File: config.mk
export PLATFORM = asap7
export DESIGN_NAME = timer_cascada
export DESIGN_NICKNAME = d
export VERILOG_FILES = /design/src/rtl/timer_cascada_pkg.sv /design/src/rtl/timer_cascada_treapta_mod.sv /design/src/rtl/timer_cascada.sv
export SDC_FILE = /design/constraint.sdc
export NUM_CORES = 1
export LEC_CHECK = 0
export BUFFER_PORTS_ARGS = -buffer_cell BUFx2_ASAP7_75t_R
export CAP_MARGIN = 20
export CORE_ASPECT_RATIO = 0.8
export CORE_MARGIN = 2
export CORE_UTILIZATION = 60
export CORNER = TC
export CTS_BUF_LIST = BUFx16f_ASAP7_75t_R
export DETAILED_ROUTE_END_ITERATION = 10
export PLACE_DENSITY_LB_ADDON = 0.05
export SETUP_SLACK_MARGIN = 20.0
export SLEW_MARGIN = 20
export SYNTH_ARGS = -nofsm -noshare
export SYNTH_HDL_FRONTEND = slang
export SYNTH_SLANG_ARGS = --single-unit
File: constraint.sdc
# times in ps, capacitances in fF
create_clock -name clk_out_led -period 590 [get_ports clk_out_led]
set_input_delay 0 -clock clk_out_led [delete_from_list [all_inputs] [get_ports clk_out_led]]
set_output_delay 0 -clock clk_out_led [all_outputs]
set_load 0.5 [all_outputs]
File: src/rtl/timer_cascada_pkg.sv
// Shared constants, direction encoding and BCD helper for the cascaded timer.
package timer_cascada_pkg;

  localparam int unsigned DefModulus = 60;
  localparam int unsigned DefWidth   = 6;

  typedef enum logic {
    DirSus = 1'b0,
    DirJos = 1'b1
  } dir_e;

  // Two BCD digits for a value below 100: tens in the upper nibble.
  function automatic logic [7:0] bin_to_bcd(input int unsigned v);
    logic [3:0] tens;
    logic [3:0] units;
    tens  = 4'(v / 10);
    units = 4'(v % 10);
    return {tens, units};
  endfunction

endpackage

File: src/rtl/timer_cascada_treapta_mod.sv
// Single modulo-MODULUS counter stage (treapta_mod) with up/down stepping and clamped preset load.
module treapta_mod
  import timer_cascada_pkg::*;
#(
  parameter int unsigned WIDTH   = DefWidth,
  parameter int unsigned MODULUS = DefModulus
) (
  input  logic             clk_out_led,
  input  logic             reset,
  input  logic             step_i,
  input  dir_e             dir_i,
  input  logic             load_i,
  input  logic [WIDTH-1:0] load_val_i,
  output logic [WIDTH-1:0] val_o,
  output logic             at_max_o,
  output logic             at_zero_o
);

  localparam logic [WIDTH-1:0] MaxVal = WIDTH'(MODULUS - 1);

  logic [WIDTH-1:0] val_q, val_d;

  assign val_o     = val_q;
  assign at_max_o  = (val_q == MaxVal);
  assign at_zero_o = (val_q == '0);

  always_comb begin
    val_d = val_q;
    if (load_i) begin
      val_d = (load_val_i > MaxVal) ? MaxVal : load_val_i;
    end else if (step_i) begin
      if (dir_i == DirJos) begin
        val_d = at_zero_o ? MaxVal : val_q - WIDTH'(1);
      end else begin
        val_d = at_max_o ? '0 : val_q + WIDTH'(1);
      end
    end
  end

  always_ff @(posedge clk_out_led or posedge reset) begin
    if (reset) begin
      val_q <= '0;
    end else begin
      val_q <= val_d;
    end
  end

endmodule

File: src/rtl/timer_cascada.sv
// Cascaded up/down modulo counter with preset load, wrap/zero pulse and sticky expired flag.
// Optional BCD output under TIMER_CASCADA_BCD_EN.
module timer_cascada
  import timer_cascada_pkg::*;
#(
  parameter int unsigned STAGES  = 2,
  parameter int unsigned WIDTH   = DefWidth,
  parameter int unsigned MODULUS = DefModulus
) (
  input  logic                    clk_out_led,
  input  logic                    reset,
  input  logic                    pauza,
  input  logic                    jos,
  input  logic                    incarca,
  input  logic [STAGES*WIDTH-1:0] valoare_inc,
  output logic [STAGES*WIDTH-1:0] valoarea_bin,
`ifdef TIMER_CASCADA_BCD_EN
  output logic [STAGES*8-1:0]     valoarea_bcd,
`endif
  output logic                    carry_out,
  output logic                    expirat
);

  if (MODULUS < 2 || MODULUS > (2 ** WIDTH)) begin : g_param_chk
    $error("timer_cascada: MODULUS must lie in 2..2^WIDTH");
  end

  dir_e             dir;
  logic [STAGES-1:0] step, at_max, at_zero;
  logic [WIDTH-1:0]  stage_val [STAGES];
  logic              all_max, all_zero, hi_zero, is_one;
  logic              carry_q, carry_d, expirat_q, expirat_d;

  assign dir = dir_e'(jos);

  for (genvar i = 0; i < STAGES; i++) begin : g_stage
    treapta_mod #(
      .WIDTH  (WIDTH),
      .MODULUS(MODULUS)
    ) u_treapta (
      .clk_out_led(clk_out_led),
      .reset      (reset),
      .step_i     (step[i]),
      .dir_i      (dir),
      .load_i     (incarca),
      .load_val_i (valoare_inc[i*WIDTH +: WIDTH]),
      .val_o      (stage_val[i]),
      .at_max_o   (at_max[i]),
      .at_zero_o  (at_zero[i])
    );
    assign valoarea_bin[i*WIDTH +: WIDTH] = stage_val[i];
  end

  assign all_max  = &at_max;
  assign all_zero = &at_zero;

  always_comb begin
    hi_zero = 1'b1;
    for (int i = 1; i < STAGES; i++) begin
      hi_zero = hi_zero & at_zero[i];
    end
    is_one = hi_zero && (stage_val[0] == WIDTH'(1));
  end

  // Ripple enable: a stage steps only when every lower stage is about to wrap.
  // Down mode freezes the whole chain once it sits at zero.
  always_comb begin
    step    = '0;
    step[0] = !incarca && !pauza && !((dir == DirJos) && all_zero);
    for (int i = 1; i < STAGES; i++) begin
      step[i] = step[i-1] && ((dir == DirJos) ? at_zero[i-1] : at_max[i-1]);
    end
  end

  always_comb begin
    carry_d   = 1'b0;
    expirat_d = expirat_q;
    if (incarca) begin
      expirat_d = 1'b0;
    end else if (!pauza) begin
      if (dir == DirSus) begin
        carry_d   = all_max;
        expirat_d = 1'b0;
      end else if (all_zero) begin
        expirat_d = 1'b1;
      end else if (is_one) begin
        carry_d   = 1'b1;
        expirat_d = 1'b1;
      end
    end
  end

  always_ff @(posedge clk_out_led or posedge reset) begin
    if (reset) begin
      carry_q   <= 1'b0;
      expirat_q <= 1'b0;
    end else begin
      carry_q   <= carry_d;
      expirat_q <= expirat_d;
    end
  end

  assign carry_out = carry_q;
  assign expirat   = expirat_q;

`ifdef TIMER_CASCADA_BCD_EN
  if (MODULUS > 100) begin : g_bcd_chk
    $error("timer_cascada: BCD output requires MODULUS <= 100");
  end

  for (genvar i = 0; i < STAGES; i++) begin : g_bcd
    assign valoarea_bcd[i*8 +: 8] = bin_to_bcd(int unsigned'(stage_val[i]));
  end
`endif

endmodule

==> run metrics, run 1 <==
P&R area growth vs syn 20.52%; final WL 476 um; final hold violation count 0; Core Area 30.71 um2; sequential share of power 28.2%; PD cells 5691 nW/um2; Max transition margin 60.59%; max_cap viols 0; IO Count 31; # port buffers 30; status finished clean; FMAX 3193 MHz; Initial Utilization 64.34%; RSZ-0062 raised after global routing false; clock sinks 14; Placed Cells 227; Max FO, Critical Path 12; Finished Layout Cells 235; CP Launch Type flop; Tcrit/Tclk final 53.08%; largest net degree at the start of global routing 16; overall die area 95.11 um2; most frequent cells in the layout BUFx2, INVx1, DFFASRHQNx1, TIEHIx1, OR3x1; critical path class flop to flop; syn_area_per_cell 0.1250 um2; Yosys warning total 1; ranking of synthesized cells by area DFFASRHQNx1, XNOR2x2, OR3x1; switch share 32.71%; LEAKAGE 0.01681 uW; Net Switching 44.32 uW; M3 WL 226 um; maximum clock insertion buffer count 2; grt total ovfl 0; routability congestion estimate 0.5165; area leader, netlist DFFASRHQNx1; final setup fails 0; Req. time, crit path 609 ps; 1st-pass router iterations 2; CTS tree built; root buffer cell BUFx16f; share of cells above drive strength 1 42.71%; worst-skew pair later-pin latency 36 ps; Worst Hold Class input pin to flop; post-detail-place hpwl 360.6 um; actual slew at the worst max-slew pin 126.1 ps; first-pass GRT wire length 750 um; Vias/cell 7.166; Final Skew 2.029 ps; Seq/Total Area, Yosys 26.86%; DR vias 1684; DRC viols 0; internal power 91.16 uW; Clock power frac 35.9%; share of the synthesized area in the top cell type 26.86%; min Tclk post-route 313.2 ps; Max H-tree Level 1; chip height 9.132 um; Routed Antenna Nets 0; most common cell after layout, fill and taps aside BUFx2; # diodes 0; 1st-iter DRT viols 34; post-synthesis instance area 19.76 um2; Cell Rows 18; gr usage total 5.958%; Peak supply drop 2.181 mV; Netlist cell types 35; Mapped Cells 158; Critical Path AT 332 ps; routed length on M4 74 um; clk slew on worst S/H paths 9 ps; #FFs+latches synth 14; Die Width 10.42 um; Worst Setup End Kind flop; Final nets 217; CTS buffer count 3; WL/cell 2.026 um; setup TNS 0 ps; M2 WL 159 um; fin. max-slew vios 0; vias in the first global route 1484; Comb power frac 35.9%; cts repair resizes 0
stage by stage:
step                      area, um2  hold slack (ps)  util, %  setup slack (ps)  power, uW
after CTS                     23.81           0.8639    77.54             280.3      135.6
after detailed placement      22.50            24.33    73.27             281.8      86.20
after global placement        22.50            23.44    73.27             285.0      85.43
after floorplan               20.32            3.167        -             326.7      78.64
after global routing          23.81            1.936    77.54             268.3      139.8
final                         23.81            1.400    77.54             276.8      135.5
path summary, 6_finish.rpt:
| check | startpoint | endpoint | slack [ps] | cells past startpoint |
|---|---|---|---|---|
| min in group asynchronous | reset | g_stage[0].u_treapta.val_o[4] | 11 | 3 |
| hold / removal | pauza | carry_out | 1 | 3 |
| setup / recovery | g_stage[1].u_treapta.val_o[0] | g_stage[0].u_treapta.val_o[1] | 277 | 5 |
| hold reg to reg | g_stage[1].u_treapta.val_o[5] | g_stage[1].u_treapta.val_o[5] | 65 | 1 |
| setup reg to reg | g_stage[1].u_treapta.val_o[0] | g_stage[0].u_treapta.val_o[1] | 277 | 5 |
| max in group asynchronous | reset | g_stage[0].u_treapta.val_o[1] | 555 | 3 |
kinds of logic (layout without fill, tap and decap cells):
| logic type | count (synthesis) | count (layout) | synth area share, % |
|---|---|---|---|
| other | 1 | 14 | 0.2214 |
| AOI/OAI and AO/OA | 44 | 44 | 26.20 |
| and+or+nand+nor | 57 | 57 | 27.53 |
| DFF | 14 | 14 | 26.86 |
| xor gates and xnor gates | 11 | 11 | 8.930 |
| buffers and inverters | 31 | 59 | 10.26 |
critical path, stage by stage, from the launching register on:
cell and delay (ps):
DFFASRHQNx1 98, AND4x2 62, AND2x2 25, AO32x1 52, OR2x2 35, OA21x2 21
power groups by stage:
stage / sequential, uW / clock [uW] / combinational [uW]
after floorplan: 33.4 / 0 / 45.2
after global placement: 38.0 / 0 / 47.4
after detailed placement: 38.3 / 0 / 47.9
after CTS: 38.0 / 49.0 / 48.7
after global routing: 38.7 / 50.1 / 50.9
final: 38.2 / 48.6 / 48.7
timing repair:
| item | CTS | global route |
|---|---|---|
| hold buffers | 4 | 0 |
| endpoints found under the hold margin | 17 | 0 |
| setup buffers | 0 | 0 |
registers in the layout (all words and copies together), names as in the netlist:
register and flops:
carry_out 1, expirat 1, g_stage.u_treapta.val_o 12
final cells by class:
| type | count | area [um2] |
|---|---|---|
| Clock buffer | 3 | 0.9623 |
| Clock inverter | 1 | 0.05832 |
| Fill cell | 159 | 6.896 |
| Multi-Input combinational cell | 112 | 12.38 |
| Timing Repair Buffer | 34 | 2.479 |
| Sequential cell | 14 | 5.307 |
| Tie cell | 14 | 0.6124 |
| Tap cell | 36 | 1.050 |
| Inverter | 21 | 0.9623 |
cells in the mapped netlist (all sizes together):
| cell | instances |
|---|---|
| AO22 | 2 |
| OR2 | 2 |
| AOI211 | 3 |
| AND5 | 2 |
| AND4 | 3 |
| NAND2 | 7 |
| OR4 | 5 |
| AND3 | 5 |
| AOI21 | 1 |
| AO221 | 1 |
| AO33 | 1 |
| AO32 | 5 |
| AOI22 | 1 |
| AO21 | 12 |
| OAI22 | 2 |
| AND2 | 9 |
| XNOR2 | 11 |
| OA21 | 8 |
| BUF | 10 |
| OR5 | 1 |
| INV | 21 |
| OA211 | 2 |
| OAI21 | 4 |
| OA22 | 2 |
| NOR2 | 10 |
| TIEHI | 1 |
| DFFASRHQN | 14 |
| OR3 | 13 |
per-layer routing:
layer	vias to the layer above	share of wire (%)	global-route usage, %
M1	623	-	-
M2	880	33	13.69
M3	162	47	11.43
M4	19	16	2.510
M5	0	3.4	1.320
M6	0	0	0
M7	-	0	0
Note: power is estimated with default switching activity, not from simulation.
==> inputs of run 2 (changes only) <==
- CORE_UTILIZATION: 60 -> 56
- clock period: 590 -> 320 ps (I/O delays scaled with it)
==> run 2 against run 1 <==
Wire length down 6.3%. Largest power group unchanged. Non-clock buffer count increased by 8. Design area is 3.2% higher. Count of clock-buffer cells in the layout unchanged. Total power is 89% higher. Setup slack worse by 240 ps.
==> run metrics, run 2 (synthesized netlist as in run 1, its figures left out) <==
Filler cells 191 (was 159); Routed Antenna Nets 0 (unchanged); overall die area 99.08 um2 (was 95.11 um2); most frequent cells in the layout BUFx2, INVx1, DFFASRHQNx1, TIEHIx1, OR3x1 (unchanged); total power 255.5 uW (was 135.5 uW); gr usage total 5.614% (was 5.958%); Worst Hold Class input pin to flop (unchanged); CTS tree built (unchanged); Cell Rows 19 (was 18); Max H-tree Level 1 (unchanged); grt total ovfl 0 (unchanged); Largest register FFs 12 (unchanged); FMAX 3529 MHz (was 3193 MHz); M3 WL 214 um (was 226 um); CTS buffer count 3 (unchanged); final setup fails 0 (unchanged); worst-skew pair later-pin latency 36 ps (about the same); status finished clean (unchanged); Critical R2R Launch g_stage[0].u_treapta.val_o[4] (was g_stage[1].u_treapta.val_o[0]); Finished Layout Cells 245 (was 235); Placed Instance Area 23.26 um2 (was 22.50 um2); min-delay src pauza (unchanged); Initial Utilization 58.46% (was 64.34%); Peak supply drop 4.254 mV (was 2.181 mV); Max transition margin 61.53% (was 60.59%); Setup Buffers After CTS 0 (unchanged); actual slew at the worst max-slew pin 123.1 ps (was 126.1 ps); routability congestion estimate 0.5350 (was 0.5165); critical path class flop to flop (unchanged); # diodes 0 (unchanged); Net Switching 81.98 uW (was 44.32 uW); first-pass GRT wire length 742 um (was 750 um); final WL 446 um (was 476 um); WL/cell 1.820 um (was 2.026 um); Final nets 225 (was 217); setup TNS 0 ps (unchanged); Final Skew 1.362 ps (was 2.029 ps); Util after Layout 72.69% (was 77.54%); Clock power frac 35.1% (was 35.9%); FF-to-FF path depth 5 (unchanged); share of cells above drive strength 1 44.93% (was 42.71%); largest net degree at the start of global routing 16 (unchanged); most common cell after layout, fill and taps aside BUFx2 (unchanged); Die Width 10.64 um (was 10.42 um); Comb power frac 40.4% (was 35.9%); maximum clock insertion buffer count 2 (unchanged); DR vias 1667 (was 1684); Placed Cells 237 (was 227); Critical Path AT 302 ps (was 332 ps); RSZ-0062 raised after global routing false (unchanged); # port buffers 30 (unchanged); worst hold path cell count 3 (unchanged); vias in the first global route 1583 (was 1484); 1st-pass router iterations 4 (was 2); routed length on M4 55 um (was 74 um); LEAKAGE 0.01765 uW (was 0.01681 uW); 1st-iter DRT viols 47 (was 34); M2 WL 162 um (was 159 um); PD cells 10400 nW/um2 (was 5691 nW/um2); Core Area 33.80 um2 (was 30.71 um2); P&R area growth vs syn 24.35% (was 20.52%); Req. time, crit path 338 ps (was 609 ps); sequential share of power 24.5% (was 28.2%); Vias/cell 6.804 (was 7.166); clk slew on worst S/H paths 9 ps (about the same); max_cap viols 0 (unchanged); CP Launch Type flop (unchanged); final instance area 24.57 um2 (was 23.81 um2); internal power 173.5 uW (was 91.16 uW); Max FO, Critical Path 12 (unchanged); DRC viols 0 (unchanged); chip height 9.312 um (was 9.132 um); Worst Setup End Kind flop (unchanged); clock sinks 14 (unchanged); IO Count 31 (unchanged); min Tclk post-route 283.4 ps (was 313.2 ps); post-detail-place hpwl 358.2 um (was 360.6 um); Tcrit/Tclk final 88.56% (was 53.08%); Worst Setup SP g_stage[0].u_treapta.val_o[4] (was g_stage[1].u_treapta.val_o[0]); final hold violation count 0 (unchanged); root buffer cell BUFx16f (unchanged); switch share 32.08% (was 32.71%); fin. max-slew vios 0 (unchanged)
-- run 2: changes by cell type in the layout (fill, tap and decap cells not counted) --
cell,before,now
BUFx3,0,8
-- run 2: through the flow --
step	hold WS, ps	setup WS [ps]
6_report	0.3821	36.61
3_3_place_gp	23.00	42.04
4_1_cts	0.3393	38.25
2_1_floorplan	3.167	56.66
3_5_place_dp	23.27	39.66
5_1_grt	3.077	30.63
-- run 2: worst max-delay path, stage by stage, from the launching register on --
cell and delay [ps]:
DFFASRHQNx1 76, AND5x2 52, AND2x2 24, AO221x2 59
OA21x2 32, AO21x2 20
-- run 2: routing by layer --
layer	vias to the layer above	part of all wire [%]	track usage, %
M7	-	0	0
M6	0	0	0
M5	0	2.7	1.165
M4	21	12	2.089
M3	138	48	11.30
M2	869	36	12.60
M1	639	-	-
-- run 2: final cells by class --
cell class | count | area [um2] | share of cell area [%]
Clock buffer | 3 | 0.9623 | 3.917
Clock inverter | 1 | 0.05832 | 0.2374
Inverter | 21 | 0.9623 | 3.917
Multi-Input combinational cell | 112 | 12.38 | 50.39
Sequential cell | 14 | 5.307 | 21.60
Tap cell | 38 | 1.108 | 4.510
Tie cell | 14 | 0.6124 | 2.493
Timing Repair Buffer | 42 | 3.178 | 12.94
-- run 2: final timing paths --
| kind | end | slack [ps] |
|---|---|---|
| max | g_stage[1].u_treapta.val_o[4] | 37 |
| min | carry_out | 0.4 |
| max reg2reg | g_stage[1].u_treapta.val_o[4] | 37 |
| min reg2reg | g_stage[1].u_treapta.val_o[5] | 67 |
| max in group asynchronous | g_stage[0].u_treapta.val_o[1] | 286 |
| min in group asynchronous | g_stage[0].u_treapta.val_o[5] | 10 |
-- run 2: repair_timing --
action	in CTS	in global routing
hold endpoints to repair	17	0
resized for setup	0	0
setup endpoints to repair	0	0
hold buffers	4	0
-- run 2: power by group through the flow --
stage                     combinational, uW  clock [uW]  sequential (uW)
after global placement                  102           0             62.9
after CTS                               103        90.1             62.3
after global routing                    108        91.4             63.1
after detailed placement                102           0             63.0
final                                   103        89.8             62.5
after floorplan                        83.3           0             61.7
==> inputs of run 3 (changes only) <==
- ABC_AREA: not set -> 1
- CORE_UTILIZATION: 56 -> 58
==> run 3 against run 2 <==
Critical endpoint is now g_stage[0].u_treapta.val_o[2]. Count of clock-buffer cells in the layout is the same. Total power is 22% higher. Setup slack lost 1.9 ps. Synthesized cell count grew 35%. Register-to-register slack worse by 2 ps.
==> run metrics, run 3 <==
post-synthesis instance area 25.65 um2 (was 19.76 um2); Max FO, Critical Path 10 (was 12); actual slew at the worst max-slew pin 119.3 ps (was 123.1 ps); ranking of synthesized cells by area DFFASRHQNx1, NAND2x1, AOI21x1 (was DFFASRHQNx1, XNOR2x2, OR3x1); maximum clock insertion buffer count 2 (unchanged); Synth top cells by count NAND2x1, INVx1, NOR2x1, AOI21x1, OAI21x1 (was INVx1, DFFASRHQNx1, OR3x1, XNOR2x2, NOR2x1); LEAKAGE 0.02116 uW (was 0.01765 uW); gr usage total 5.841% (was 5.614%); Yosys warning total 1 (unchanged); Adder-Cell Fraction of Synth Area 0% (unchanged); overall die area 113.7 um2 (was 99.08 um2); share of the synthesized area in the top cell type 20.69% (was 26.86%); PD cells 10320 nW/um2 (was 10400 nW/um2); WL/cell 1.753 um (was 1.820 um); largest net degree at the start of global routing 17 (was 16); setup TNS 0 ps (unchanged); max_cap viols 0 (unchanged); clock sinks 14 (unchanged); Tcrit/Tclk final 89.14% (was 88.56%); Routed Antenna Nets 0 (unchanged); cts repair resizes 0 (unchanged); Vias/cell 6.375 (was 6.804); vias in the first global route 1801 (was 1583); Final nets 281 (was 225); chip height 9.947 um (was 9.312 um); Netlist cell types 31 (was 35); Die Width 11.43 um (was 10.64 um); most frequent cells in the layout BUFx2, NAND2x1, INVx1 (was BUFx2, INVx1, DFFASRHQNx1, TIEHIx1, OR3x1); 1st-pass router iterations 2 (was 4); fin. max-slew vios 0 (unchanged); P&R area growth vs syn 17.80% (was 24.35%); RSZ-0062 raised after global routing false (unchanged); final hold violation count 0 (unchanged); routability congestion estimate 0.5487 (was 0.5350); Core Area 41.64 um2 (was 33.80 um2); # port buffers 30 (unchanged); DRC viols 0 (unchanged); post-synthesis compound-gate area fraction 23.19% (was 26.20%); DR vias 1938 (was 1667); Largest register FFs 12 (unchanged); status finished clean (unchanged); share of cells above drive strength 1 35.11% (was 44.93%); most common cell after layout, fill and taps aside BUFx2 (unchanged); CP top delay family simple AND/OR/NAND/NOR gates (was compound AO/OA/AOI/OAI gates); area occupied by multi-input gates 17.20 um2 (was 12.38 um2); Final Skew 1.347 ps (was 1.362 ps); Seq/Total Area, Yosys 20.69% (was 26.86%); Req. time, crit path 337 ps (was 338 ps); Worst Hold Class input pin to flop (unchanged); final setup margin 34.74 ps (was 36.61 ps); final setup fails 0 (unchanged); area leader, netlist DFFASRHQNx1 (unchanged); CTS tree built (unchanged); Peak supply drop 3.812 mV (was 4.254 mV); CTS buffer count 3 (unchanged); Initial Utilization 61.59% (was 58.46%); prevailing post-synth register cell DFFASRHQNx1 (unchanged); Synth async-reset ratio 100.0% (unchanged); Worst Path Buf+Inv 1 (was 0); Filler cells 238 (was 191); root buffer cell BUFx16f (unchanged); sequential cell area 5.307 um2 (unchanged); CP Launch Type flop (unchanged); final WL 533 um (was 446 um); Worst path slowest cell DFFASRHQNx1 (unchanged); post-detail-place hpwl 443.9 um (was 358.2 um); first-pass GRT wire length 873 um (was 742 um); pre-CTS setup slack 33.39 ps (was 39.66 ps); grt total ovfl 0 (unchanged); 1st-iter DRT viols 31 (was 47); simple-gate area share of the yosys netlist 38.89% (was 27.53%); clk slew on worst S/H paths 9 ps (about the same); xor/xnor share of the synthesized area 5.003% (was 8.930%); Critical Path AT 302 ps (about the same); # diodes 0 (unchanged); Max H-tree Level 1 (unchanged); worst-skew pair later-pin latency 36 ps (about the same); FMAX 3506 MHz (was 3529 MHz); worst path cell trace NAND2x2 -> NOR3x2 -> AOI21x1 -> NOR2x2 -> INVx2 -> OAI21x1 -> NAND2x1 (was AND5x2 -> AND2x2 -> AO221x2 -> OA21x2 -> AO21x2); syn_area_per_cell 0.1198 um2 (was 0.1250 um2); Mapped Cells 214 (was 158); Cell Rows 21 (was 19); count leader, synth NAND2x1 (was INVx1); Worst Setup End Kind flop (unchanged); min Tclk post-route 285.3 ps (was 283.4 ps); IO Count 31 (unchanged); critical path class flop to flop (unchanged); Max transition margin 62.73% (was 61.53%); worst stage delay on the critical path 88 ps (was 76 ps); #FFs+latches synth 14 (unchanged); largest family of logic cells by synthesized area simple AND/OR/NAND/NOR gates (unchanged)
-- run 3: final cells by class --
class                           count  share of cell area (%)
Multi-Input combinational cell    155                   56.95
Sequential cell                    14                   17.57
Timing Repair Buffer               45                   11.44
Inverter                           31                   4.778
Tap cell                           42                   4.054
Clock buffer                        3                   3.185
Tie cell                           14                   2.027
-- run 3: path summary, 6_finish.rpt --
check / from / end / slack (ps) / depth (start not counted)
worst max-delay path: g_stage[0].u_treapta.val_o[0] / g_stage[0].u_treapta.val_o[2] / 35 / 7
worst min-delay path: valoare_inc[2] / g_stage[0].u_treapta.val_o[2] / 6 / 5
worst max register to register: g_stage[0].u_treapta.val_o[0] / g_stage[0].u_treapta.val_o[2] / 35 / 7
worst min register to register: expirat / expirat / 58 / 1
max in group asynchronous: reset / g_stage[0].u_treapta.val_o[1] / 287 / 3
min in group asynchronous: reset / g_stage[1].u_treapta.val_o[1] / 9 / 3
-- run 3: per-layer routing --
| metal | routed length, um | GRT usage [%] | up-vias |
|---|---|---|---|
| M7 | 0 | 0 | - |
| M5 | 13 | 1.707 | 0 |
| M6 | 0 | 0 | 0 |
| M4 | 61 | 1.759 | 17 |
| M1 | - | - | 755 |
| M3 | 228 | 10.47 | 124 |
| M2 | 229 | 14.51 | 1042 |
-- run 3: worst reg2reg max path, delay by kind of cell, from the launching register on --
kind | cells | stage delay (ps)
compound gates | 2 | 45
simple gates | 4 | 108
flops | 1 | 88
buf+inv | 1 | 26
-- run 3: power breakdown --
group          leakage, uW  internal [uW]  total (uW)  switching [uW]
Sequential         0.00236           53.2        64.2            11.1
Clock              0.00153           64.7        86.5            21.8
Combinational       0.0173           68.8         161            92.3
-- run 3: kinds of logic after synthesis --
logic type / after synthesis
other: 1
and+or+nand+nor: 95
AOI/OAI and AO/OA: 52
DFF: 14
buffers and inverters: 44
xor gates and xnor gates: 8
-- run 3: through the flow --
step | total power [uW] | std cells | utilization, % | hold slack (ps) | area [um2]
floorplan | 203.0 | 227 | - | 7.611 | 26.21
global placement | 224.7 | 298 | 69.71 | 29.84 | 29.03
detailed placement | 225.7 | 298 | 69.71 | 29.91 | 29.03
CTS | 312.6 | 304 | 72.55 | 5.176 | 30.21
global route | 323.0 | 304 | 72.55 | 7.777 | 30.21
finish | 311.8 | 304 | 72.55 | 5.503 | 30.21
-- run 3: repair_timing --
item	CTS	global route
endpoints found under the hold margin	16	0
setup buffers	0	0
hold buffers	3	0
